### src/rtl/sprite_palette_scheduler.sv
// sprite_palette_scheduler
//   Shares one 16-entry sprite palette between two fighter layers and the
//   stage background, one pixel per clock. Stage 1 resolves layering and
//   transparency and drives the palette index. Stage 2 picks the final colour
//   from background, palette or hit-flash colour.
//   Each player has a flash FSM (IDLE/ON/OFF) stepped by frame_start pulses.
// Ports
//   Clk, Reset           pixel clock, asynchronous active-high reset
//   frame_start          one-cycle pulse at the first pixel of a frame
//   pix_valid            current pixel is in the active area
//   p1_index, p2_index   sprite palette indices for the current pixel
//   p1_hit, p2_hit       one-cycle pulses: player was struck
//   front_sel            requested top layer (0 = P1, 1 = P2)
//   bg_rgb               background colour for the current pixel
//   pal_index / pal_rgb  shared combinational palette lookup
//   rgb, rgb_valid       final pixel colour, two clocks after the inputs
module sprite_palette_scheduler #(
  parameter logic [3:0]  TRANSP_INDEX = 4'h0,
  parameter int          FLASH_FRAMES = 16,
  parameter int          BLINK_FRAMES = 2,
  parameter logic [11:0] FLASH_RGB    = 12'hFFF
) (
  input  logic        Clk,
  input  logic        Reset,
  input  logic        frame_start,
  input  logic        pix_valid,
  input  logic [3:0]  p1_index,
  input  logic [3:0]  p2_index,
  input  logic        p1_hit,
  input  logic        p2_hit,
  input  logic        front_sel,
  input  logic [11:0] bg_rgb,
  output logic [3:0]  pal_index,
  input  logic [11:0] pal_rgb,
  output logic [11:0] rgb,
  output logic        rgb_valid
);

  localparam logic [7:0] FLASH_N = 8'(FLASH_FRAMES);
  localparam logic [7:0] BLINK_N = 8'(BLINK_FRAMES);

  localparam logic [1:0] SRC_BG = 2'd0;
  localparam logic [1:0] SRC_P1 = 2'd1;
  localparam logic [1:0] SRC_P2 = 2'd2;

  typedef enum logic [1:0] {IDLE, ON, OFF} flash_t;

  flash_t     fstate   [2];
  flash_t     fstate_n [2];
  logic [7:0] fcnt     [2];
  logic [7:0] fcnt_n   [2];
  logic [7:0] bcnt     [2];
  logic [7:0] bcnt_n   [2];
  logic [1:0] hit;

  logic       front_q;
  logic       front_eff;
  logic [3:0] front_idx;
  logic [3:0] back_idx;
  logic [3:0] win_idx;
  logic [1:0] win_src;

  logic [1:0]  src_p1;
  logic [11:0] bg_p1;
  logic        vld_p1;
  logic        flash_on;

  assign hit = {p2_hit, p1_hit};

  // Flash FSMs: a hit always restarts at ON with fresh counters, and swallows
  // a coincident frame_start. fcnt counts frames since the hit, bcnt counts
  // frames within the current ON/OFF phase.
  always_ff @(posedge Clk or posedge Reset) begin
    if (Reset) begin
      for (int i = 0; i < 2; i++) begin
        fstate[i] <= IDLE;
        fcnt[i]   <= 8'd0;
        bcnt[i]   <= 8'd0;
      end
    end else begin
      for (int i = 0; i < 2; i++) begin
        fstate[i] <= fstate_n[i];
        fcnt[i]   <= fcnt_n[i];
        bcnt[i]   <= bcnt_n[i];
      end
    end
  end

  always_comb begin
    for (int i = 0; i < 2; i++) begin
      fstate_n[i] = fstate[i];
      fcnt_n[i]   = fcnt[i];
      bcnt_n[i]   = bcnt[i];
      if (hit[i]) begin
        fstate_n[i] = ON;
        fcnt_n[i]   = 8'd0;
        bcnt_n[i]   = 8'd0;
      end else if (frame_start && fstate[i] != IDLE) begin
        if (fcnt[i] + 8'd1 == FLASH_N) begin
          fstate_n[i] = IDLE;
          fcnt_n[i]   = 8'd0;
          bcnt_n[i]   = 8'd0;
        end else begin
          fcnt_n[i] = fcnt[i] + 8'd1;
          if (bcnt[i] + 8'd1 == BLINK_N) begin
            bcnt_n[i]   = 8'd0;
            fstate_n[i] = (fstate[i] == ON) ? OFF : ON;
          end else begin
            bcnt_n[i] = bcnt[i] + 8'd1;
          end
        end
      end
    end
  end

  // Layer order is latched at frame_start; the frame_start pixel itself
  // already uses the newly requested order.
  always_ff @(posedge Clk or posedge Reset) begin
    if (Reset) begin
      front_q <= 1'b0;
    end else if (frame_start) begin
      front_q <= front_sel;
    end
  end

  always_comb begin
    front_eff = frame_start ? front_sel : front_q;
    front_idx = front_eff ? p2_index : p1_index;
    back_idx  = front_eff ? p1_index : p2_index;
    win_idx   = TRANSP_INDEX;
    win_src   = SRC_BG;
    if (front_idx != TRANSP_INDEX) begin
      win_idx = front_idx;
      win_src = front_eff ? SRC_P2 : SRC_P1;
    end else if (back_idx != TRANSP_INDEX) begin
      win_idx = back_idx;
      win_src = front_eff ? SRC_P1 : SRC_P2;
    end
  end

  // ---- stage 1: winner index to palette, tag and background registered ----
  always_ff @(posedge Clk or posedge Reset) begin
    if (Reset) begin
      pal_index <= TRANSP_INDEX;
      src_p1    <= SRC_BG;
      bg_p1     <= 12'd0;
      vld_p1    <= 1'b0;
    end else begin
      pal_index <= win_idx;
      src_p1    <= win_src;
      bg_p1     <= bg_rgb;
      vld_p1    <= pix_valid;
    end
  end

  assign flash_on = ((src_p1 == SRC_P1) && (fstate[0] == ON)) ||
                    ((src_p1 == SRC_P2) && (fstate[1] == ON));

  // ---- stage 2: final colour select ----
  always_ff @(posedge Clk or posedge Reset) begin
    if (Reset) begin
      rgb       <= 12'd0;
      rgb_valid <= 1'b0;
    end else begin
      rgb_valid <= vld_p1;
      if (!vld_p1)                rgb <= 12'd0;
      else if (src_p1 == SRC_BG)  rgb <= bg_p1;
      else if (flash_on)          rgb <= FLASH_RGB;
      else                        rgb <= pal_rgb;
    end
  end

endmodule

### config.mk
export PLATFORM = asap7
export DESIGN_NAME = sprite_palette_scheduler
export DESIGN_NICKNAME = d
export VERILOG_FILES = /design/src/rtl/sprite_palette_scheduler.sv
export SDC_FILE = /design/constraint.sdc
export NUM_CORES = 1
export LEC_CHECK = 0
export BUFFER_PORTS_ARGS = -buffer_cell BUFx2_ASAP7_75t_R
export CAP_MARGIN = 20
export CORE_ASPECT_RATIO = 1.2
export CORE_MARGIN = 1
export CORE_UTILIZATION = 45
export CORNER = TC
export CTS_BUF_LIST = BUFx16f_ASAP7_75t_R
export DETAILED_ROUTE_END_ITERATION = 12
export PLACE_DENSITY = 0.78
export REMOVE_ABC_BUFFERS = 1
export SYNTH_ARGS = -nofsm -noshare
export SYNTH_HDL_FRONTEND = slang
export SYNTH_SLANG_ARGS = --single-unit
### constraint.sdc
# times in ps, capacitances in fF
create_clock -name Clk -period 255 [get_ports Clk]
set_input_delay 12.75 -clock Clk [delete_from_list [all_inputs] [get_ports Clk]]
set_output_delay 12.75 -clock Clk [all_outputs]
set_load 1 [all_outputs]
======== After elaboration in Yosys (flattened, before gate mapping) ========
Cells that the tools add are included.
storage, ports and cells
  flip-flop bits (word level) ............. 69
  latch bits .............................. 0
  bits in writable memories ............... 0
  ROM bits ................................ 0
  bits of input ports ..................... 39
  output and inout bits ................... 17
  word-level logic and storage cells ...... 77
  memories kept ........................... 0
cells by class
  add/sub/neg operators ................... 4
  multiply operators ...................... 0
  div/mod/pow operators ................... 0
  magnitude comparators ................... 0
  equal/unequal tests ..................... 8
  shift-type cells ........................ 0
  multiplexer cells ....................... 36
  bitwise logic cells ..................... 0
  reduce and logical (&&, ||, !) cells .... 16
operator list
  operator                                        count
  2-to-1 mux 8 bit                                14
  2-to-1 mux 12 bit                               3
  adder 8 x 1 -> 8 bit (second input constant)    4
  2-to-1 mux 2 bit                                14
  == test 8 x 2 -> 1 bit (second input constant)  2
  == test 8 x 5 -> 1 bit (second input constant)  2
  2-to-1 mux 4 bit                                4
  nonzero test 2 bit                              4
  nonzero test 4 bit                              2
  == test 2 x 1 -> 1 bit (second input constant)  3
  nonzero test 3 bit                              2
  logical AND 1 bit                               4
  AND reduction 2 bit                             2
  == test 2 bit (second input constant)           1
  zero test 2 bit                                 1
  logical OR 1 bit                                1
  2-to-1 mux 1 bit                                1

======== Logic depth before layout (Yosys ltp) ========
Gate-level depths: netlist of the first run.
  depth after elaboration ................. 6
  gate-level depth with buffers ........... 6
  gate-level depth less buffers ........... 4

======== Worst setup path before layout of the first run ========
No wires, ideal clock.
  path kind ............................... register -> register
  from .................................... register fcnt[8] (netlist name)
  to ...................................... register fcnt[14] (netlist name)
  library setup time ...................... 18.9 ps
  arrival ................................. 241.6 ps
  data required time ...................... 236.1 ps
  setup slack ............................. -5.5 ps
  cell stages (with the launch flop) ...... 5
  buffers on the path ..................... 0
  clock period less this slack ............ 260.5 ps
  path through ............................ DFFASRHQNx1 -> OR4x1 -> OR5x1 -> XOR2x2 -> AND2x2
on the way
  longest elaborated chain between the ends .. 5
RTL lines
  element                            RTL line  RTL
  from (decl)                        50        logic [7:0] fcnt [2];
  from (signal, indexed assignment)  83        fcnt[i] <= fcnt_n[i];
  adder 8 x 1 -> 8 bit (*)           99, 104
  == test 8 x 5 -> 1 bit             99        if (fcnt[i] + 8'd1 == FLASH_N) begin
  2-to-1 mux 8 bit (*)               99
  2-to-1 mux 8 bit (*)               98        end else if (frame_start && fstate[i] != IDLE) begin
  2-to-1 mux 8 bit (*)               94        if (hit[i]) begin
Mark *: on every way between the ends. The rest lies on a longest branch, timed or not. The select of a mux whose other input is x is not followed.
A chain may end at the register's enable or synchronous reset.

======== Worst setup path after layout of the first run ========
  from .................................... register fcnt[3] (netlist name)
  to ...................................... register bcnt[1] (netlist name)
on the way
  longest elaborated chain between the ends .. 5
RTL lines
  element                          RTL line  RTL
  adder 8 x 1 -> 8 bit             99
  == test 8 x 5 -> 1 bit           99
  2-to-1 mux 8 bit                 99
  2-to-1 mux 8 bit                 98
  2-to-1 mux 8 bit                 94
  to (signal, indexed assignment)  84        bcnt[i] <= bcnt_n[i];
  to (decl)                        52        logic [7:0] bcnt [2];
No other way between the ends. The select of a mux whose other input is x is not followed.

==> flow_metrics.py, run 1 <==
metrics = {
    "pwr": {
        "netSwitchingFraction_pct": 29.6,
        "clkPwrFrac_pct": 49.8,
        "seq_power_share_pct": 31.7,
        "ir_drop_uv": 6260,
        "internal-power_uw": 579,
        "comb_power_share_pct": 18.5,
        "power_density_nw_per_um2": 12100,
        "p_sw_uw": 244,
        "p_leak_uw": 0.0480,
    },
    "hold_path": {
        "min_path_type": "input port to async pin",
    },
    "logic_synthesis": {
        "yosysMostFrequentCell": "DFFASRHQNx1",
        "yosysWarningCount": 1,
        "synth_comb_area_leader": "compound AO/OA/AOI/OAI gates",
        "yosysUniqueCellTypes": 31,
        "synth_area_sq_um": 49.6,
        "async_flop_share_pct": 100,
        "synth_fa_ha_area_share_pct": 0,
        "synth_xor_area_share_pct": 1.94,
        "synth_top_area_share_pct": 52.7,
        "synth_area_leader_cell": "DFFASRHQNx1",
        "ys_ff_latch": 69,
        "yosysSeqAreaShare_pct": 52.7,
        "synthTopCellsByCount": "DFFASRHQNx1 (69), INVx1 (56), AO21x1 (27)",
        "synth-compound-area-share_pct": 19.9,
        "yosys.area_share.simple_pct": 18.6,
        "synth_cells": 317,
        "synth_area_leaders": "DFFASRHQNx1 (53%), AOI221x1 (4.9%), INVx1 (4.9%), AO21x1 (4.8%), AND3x1 (2.8%)",
        "syn_area_per_cell_sq_um": 0.156,
        "ys_dominant_reg_cell": "DFFASRHQNx1",
    },
    "clock_tree": {
        "clk_latency_ps": 48,
        "clkSinkCount": 69,
        "htreeDepth": 3,
        "cts_tree": "built",
        "cts_resized": 0,
        "numCtsBuffers": 9,
        "cts_root_buf": "BUFx16f",
        "clk_pin_slew_worst_paths_ps": 11,
        "clk_path_buf_depth": 2,
    },
    "final_layout": {
        "syn_to_final_growth_pct": 37.2,
        "final_net_count": 560,
        "layout-drive-gt1-share_pct": 36.9,
        "stdcell_area_sq_um": 68.0,
        "post-route-util_pct": 63.1,
        "layoutNonFillerInstCount": 610,
        "antenna_cells": 0,
        "num-fill-cells": 530,
    },
    "sta": {
        "finalHoldViolations": 2,
        "fmax_mhz": 4030,
        "rsz0062_at_grt": "no",
        "final.period_utilization_pct": 97.4,
        "relSlewSlack_pct": 60.2,
        "maxSlewViolCount": 0,
        "tightest_slew_ps": 127,
        "min_period_ps": 248,
        "fin_ws_ps": 6.69,
        "holdWs_ps": -4.17,
        "clock_skew_ps": 4.67,
        "setup-violations-final": 0,
    },
    "route": {
        "antenna_left": 0,
        "drt_iter0_markers": 78,
        "wl_um": 949,
        "viasPerCell": 6.15,
        "first_pass_iters": 4,
        "via_count": 3751,
        "avgRoutedWirePerCell_um": 1.56,
        "drc_errors": 0,
    },
    "floorplan": {
        "core_sq_um": 108,
        "die_h_um": 13.5,
        "start_util_pct": 46.0,
        "die-width_um": 11.6,
        "dieArea_sq_um": 156,
        "ios": 56,
        "fp-row-count": 42,
    },
    "critical_path": {
        "crit_top_cell": "AO21x1",
        "slowest_delay_ps": 63,
        "path_cells": "OR4x1 > BUFx3 > OA31x2 > BUFx6f > AO21x1 > AO21x1",
        "crit_slowest_cell": "DFFASRHQNx1",
        "required_ps": 293,
        "arrival_ps": 287,
        "path_max_fanout": 9,
        "endpoint_kind": "register",
        "worstSetupPathType": "register to register",
        "startpoint_type": "register",
    },
    "global_routing": {
        "grt_pass1_wl_mm": 1.59,
        "grt_pass1_vias": 3654,
        "grt_max_degree": 70,
        "grt-ovfl-total": 0,
        "grt.total_usage_pct": 7.78,
    },
    "status": {
        "status": "finished with violations",
        "violations": "negative hold slack",
    },
    "placement": {
        "place_ws_ps": 8.09,
        "placed_cell_area_sq_um": 60.6,
        "hpwl_um": 677,
        "io_buffers": 55,
        "place_inst": 541,
        "gp_congestion": 0.547,
    },
    "job": {
        "drv_cap": 0,
    },
}
placed cells by master (no fill, tap or decap), types with 7 or more instances in the layout:
master / n
BUFx2: 106
DFFASRHQNx1: 69
TIEHIx1: 69
INVx1: 55
AO21x1: 27
BUFx3: 27
AND3x1: 16
AND2x2: 14
NAND2x1: 14
OR3x1: 14
OAI21x1: 12
AOI221x1: 12
NOR2x1: 11
BUFx16f: 9
OA21x2: 7
kinds of logic after synthesis:
| family | Yosys count |
|---|---|
| AO/OA/AOI/OAI | 77 |
| XOR/XNOR | 6 |
| buffers and inverters | 66 |
| flip-flops | 69 |
| other | 1 |
| AND/OR/NAND/NOR | 98 |
final timing paths:
check                                     from                   end  slack, ps  cells past startpoint
max                        fcnt[3]$_DFFE_PP0P_   bcnt[1]$_DFFE_PP0P_          7                      6
min                                      Reset      rgb[2]$_DFF_PP0_         -4                      3
max reg2reg                fcnt[3]$_DFFE_PP0P_   bcnt[1]$_DFFE_PP0P_          7                      6
min reg2reg                 bg_p1[1]$_DFF_PP0_      rgb[1]$_DFF_PP0_         55                      1
max in group asynchronous                Reset  fcnt[13]$_DFFE_PP0P_        218                      3
min in group Clk                     bg_rgb[3]    bg_p1[3]$_DFF_PP0_          3                      3
stage by stage:
stage	power [uW]	TNS, ps
4_1_cts	822	0
2_1_floorplan	357	-9.85
3_5_place_dp	402	0
3_3_place_gp	400	0
6_report	823	0
5_1_grt	847	0
registers in the layout, indices dropped and copies added (netlist names):
register and flops:
bcnt 16, bg_p1 12, fcnt 16, front_q 1, fstate 4, pal_index 4, rgb 12, rgb_valid 1
src_p1 2, vld_p1 1
critical path, delay by kind of cell, from the launching register on:
kind                   cells  cell delay, ps
buffers and inverters      2              50
DFF                        1              63
AOI/OAI and AO/OA          3              78
and+or+nand+nor            1              45
cell type report:
cell class                      instances  area [sq um]  share of cell area [%]
Sequential cell                        69          26.2                    38.5
Multi-Input combinational cell        181          20.0                    29.5
Timing Repair Buffer                  135          10.4                    15.3
Tie cell                               69          3.02                    4.44
Clock buffer                            9          2.89                    4.24
Inverter                               56          2.46                    3.62
Tap cell                               84          2.45                    3.60
Clock inverter                          7         0.627                   0.922
per-layer routing:
| layer | vias up | track usage, % | routed length [um] |
|---|---|---|---|
| M1 | 1445 | - | - |
| M2 | 2081 | 15.0 | 322 |
| M3 | 183 | 17.4 | 520 |
| M4 | 42 | 2.06 | 67 |
| M5 | 0 | 3.41 | 39 |
| M6 | 0 | 0 | 0 |
| M7 | - | 0 | 0 |
power by group through the flow:
stage	logic [uW]	clock network, uW	registers, uW
after floorplan	86.9	0	270
after global placement	135	0	265
after detailed placement	137	0	265
after CTS	149	412	261
after global routing	160	424	262
final	152	410	261
repair_timing:
| action | 4_1_cts | 5_1_grt |
|---|---|---|
| setup buffers | 0 | 2 |
| setup endpoints to repair | 0 | 2 |
| endpoints found under the hold margin | 31 | 6 |
| hold buffers | 45 | 6 |
Power figures use the tool's default switching activity.
==> run 2: changes to the inputs <==
--- a/config.mk
+++ b/config.mk
@@ -9,11 +9,11 @@
 export CAP_MARGIN = 20
 export CORE_ASPECT_RATIO = 1.2
 export CORE_MARGIN = 1
-export CORE_UTILIZATION = 45
+export CORE_UTILIZATION = 35
 export CORNER = TC
 export CTS_BUF_LIST = BUFx16f_ASAP7_75t_R
 export DETAILED_ROUTE_END_ITERATION = 12
-export PLACE_DENSITY = 0.78
+export PLACE_DENSITY = 0.66
 export REMOVE_ABC_BUFFERS = 1
 export SYNTH_ARGS = -nofsm -noshare
 export SYNTH_HDL_FRONTEND = slang
==> flow_metrics.py, run 2 (synthesis gave the netlist of run 1 again) <==
metrics = {
    "critical_path": {
        "crit_top_cell": "BUFx3",
        "ff2ff_path_depth": 6,
        "required_ps": 294,
        "endpoint": "bcnt[6]$_DFFE_PP0P_",
        "arrival_ps": 288,
        "crit_start": "fcnt[3]$_DFFE_PP0P_",
        "path_cells": "OR4x1 > BUFx3 > OA31x2 > BUFx3 > AO31x2 > AO21x1",
        "endpoint_kind": "register",
        "r2r_start": "fcnt[3]$_DFFE_PP0P_",
        "crit_slowest_cell": "DFFASRHQNx1",
        "slowest_delay_ps": 63,
        "worstSetupPathType": "register to register",
        "startpoint_type": "register",
        "path_max_fanout": 11,
        "worst_r2r_endpoint": "bcnt[6]$_DFFE_PP0P_",
        "rrSetupSlack_ps": 6,
    },
    "global_routing": {
        "grt_pass1_wl_mm": 1.65,
        "grt_max_degree": 27,
        "grt.total_usage_pct": 6.43,
        "grt-ovfl-total": 0,
        "grt_pass1_vias": 3661,
    },
    "pwr": {
        "power_density_nw_per_um2": 11900,
        "total_power_uw": 810,
        "ir_drop_uv": 6650,
        "p_leak_uw": 0.0477,
    },
    "clock_tree": {
        "clk_pin_slew_worst_paths_ps": 10,
        "cts_root_buf": "BUFx16f",
        "numCtsBuffers": 9,
        "clkSinkCount": 69,
        "clk_path_buf_depth": 2,
        "cts_resized": 0,
        "htreeDepth": 3,
        "clk_latency_ps": 47,
        "cts_tree": "built",
    },
    "placement": {
        "gp_congestion": 0.530,
        "io_buffers": 55,
        "place_inst": 553,
        "placed_cell_area_sq_um": 61.1,
        "hpwl_um": 703,
    },
    "final_layout": {
        "layout_commonest_cell": "BUFx2",
        "ff_latch_area_sq_um": 26.2,
        "largest_registers": "bcnt x16, fcnt x16",
        "antenna_cells": 0,
        "final_net_count": 557,
        "layout-drive-gt1-share_pct": 36.3,
        "num-fill-cells": 699,
        "multi_input_area_sq_um": 20.0,
        "syn_to_final_growth_pct": 37.1,
        "layoutNonFillerInstCount": 617,
        "stdcell_area_sq_um": 68.0,
        "final_cell_mix": "BUFx2 (102), DFFASRHQNx1 (69), TIEHIx1 (69)",
    },
    "floorplan": {
        "dieArea_sq_um": 193,
        "die_h_um": 15.0,
        "core_sq_um": 137,
        "fp-row-count": 47,
        "start_util_pct": 36.2,
        "ios": 56,
        "die-width_um": 12.9,
    },
    "route": {
        "wl_um": 974,
        "viasPerCell": 6.01,
        "drc_errors": 0,
        "first_pass_iters": 4,
        "avgRoutedWirePerCell_um": 1.58,
        "via_count": 3707,
        "drt_iter0_markers": 80,
        "antenna_left": 0,
    },
    "sta": {
        "fmax_mhz": 4020,
        "tightest_slew_ps": 129,
        "maxSlewViolCount": 0,
        "setup-violations-final": 0,
        "finalHoldViolations": 0,
        "min_period_ps": 249,
        "setup-tns-final_ps": 0,
        "holdWs_ps": 1.82,
        "relSlewSlack_pct": 59.6,
        "final.period_utilization_pct": 97.6,
        "rsz0062_at_grt": "no",
        "clock_skew_ps": 3.26,
    },
    "status": {
        "status": "finished clean",
    },
    "job": {
        "drv_cap": 0,
    },
    "hold_path": {
        "min_path_type": "input port to register",
    },
}
==> run 2: cell count changes in the layout (fill, tap and decap cells not counted) <==
cell | before | now
INVx3 | 1 | 2
BUFx2 | 106 | 102
INVx1 | 55 | 56
INVx4 | 2 | 3
BUFx3 | 27 | 28
INVx6 | 1 | 0
INVx5 | 2 | 0
==> run 2: worst min path at each step <==
stage / start / to / slack, ps / cells after the start
floorplan: bg_rgb[0] / bg_p1[0]$_DFF_PP0_ / 2 / 0
global placement: bg_rgb[3] / bg_p1[3]$_DFF_PP0_ / 18 / 1
detailed placement: bg_rgb[3] / bg_p1[3]$_DFF_PP0_ / 18 / 1
CTS: bg_rgb[3] / bg_p1[3]$_DFF_PP0_ / 0.1 / 3
global route: p1_index[3] / pal_index[3]$_DFF_PP0_ / 0.7 / 3
finish: p1_index[1] / pal_index[1]$_DFF_PP0_ / 2 / 3
==> run 2: repair_timing <==
item,in CTS,in global routing
setup buffers,0,1
hold buffers,47,0
setup endpoints to repair,0,1
hold endpoints to repair,54,0
==> run 2: layout make-up <==
type / count / share of cell area [%]
flip-flops and latches: 69 / 38.5
clock buffers: 9 / 4.25
clock inverters: 7 / 0.751
well taps: 94 / 4.03
repair buffers: 132 / 15.0
inverters: 56 / 3.62
multi-input cells: 181 / 29.5
tie cells: 69 / 4.44
==> run 2: routing by layer <==
layer / vias to the layer above / GRT usage, % / share of wire (%) / routed length, um
M7: - / 0 / 0 / 0
M5: 0 / 2.68 / 4.6 / 45
M2: 2047 / 12.5 / 33 / 325
M6: 0 / 0 / 0 / 0
M3: 182 / 13.8 / 53 / 520
M4: 39 / 2.25 / 8.4 / 82
M1: 1439 / - / - / -
==> run 2: stage by stage <==
stage,setup WS [ps],util [%]
2_1_floorplan,-5.65,-
3_3_place_gp,11.3,44.6
3_5_place_dp,8.44,44.6
4_1_cts,3.93,49.5
5_1_grt,0.584,49.6
6_report,5.99,49.6
==> run 2: where the power goes <==
group          internal (uW)  switching [uW]
sequential               251            10.6
combinational           73.1            78.4
clock                    251             146
==> run 2: worst max-delay path, delay by kind of cell (launching register included) <==
family	cells	cell delay (ps)
flip-flops	1	63
AND/OR/NAND/NOR	1	45
buffers and inverters	2	53
AO/OA/AOI/OAI	3	78
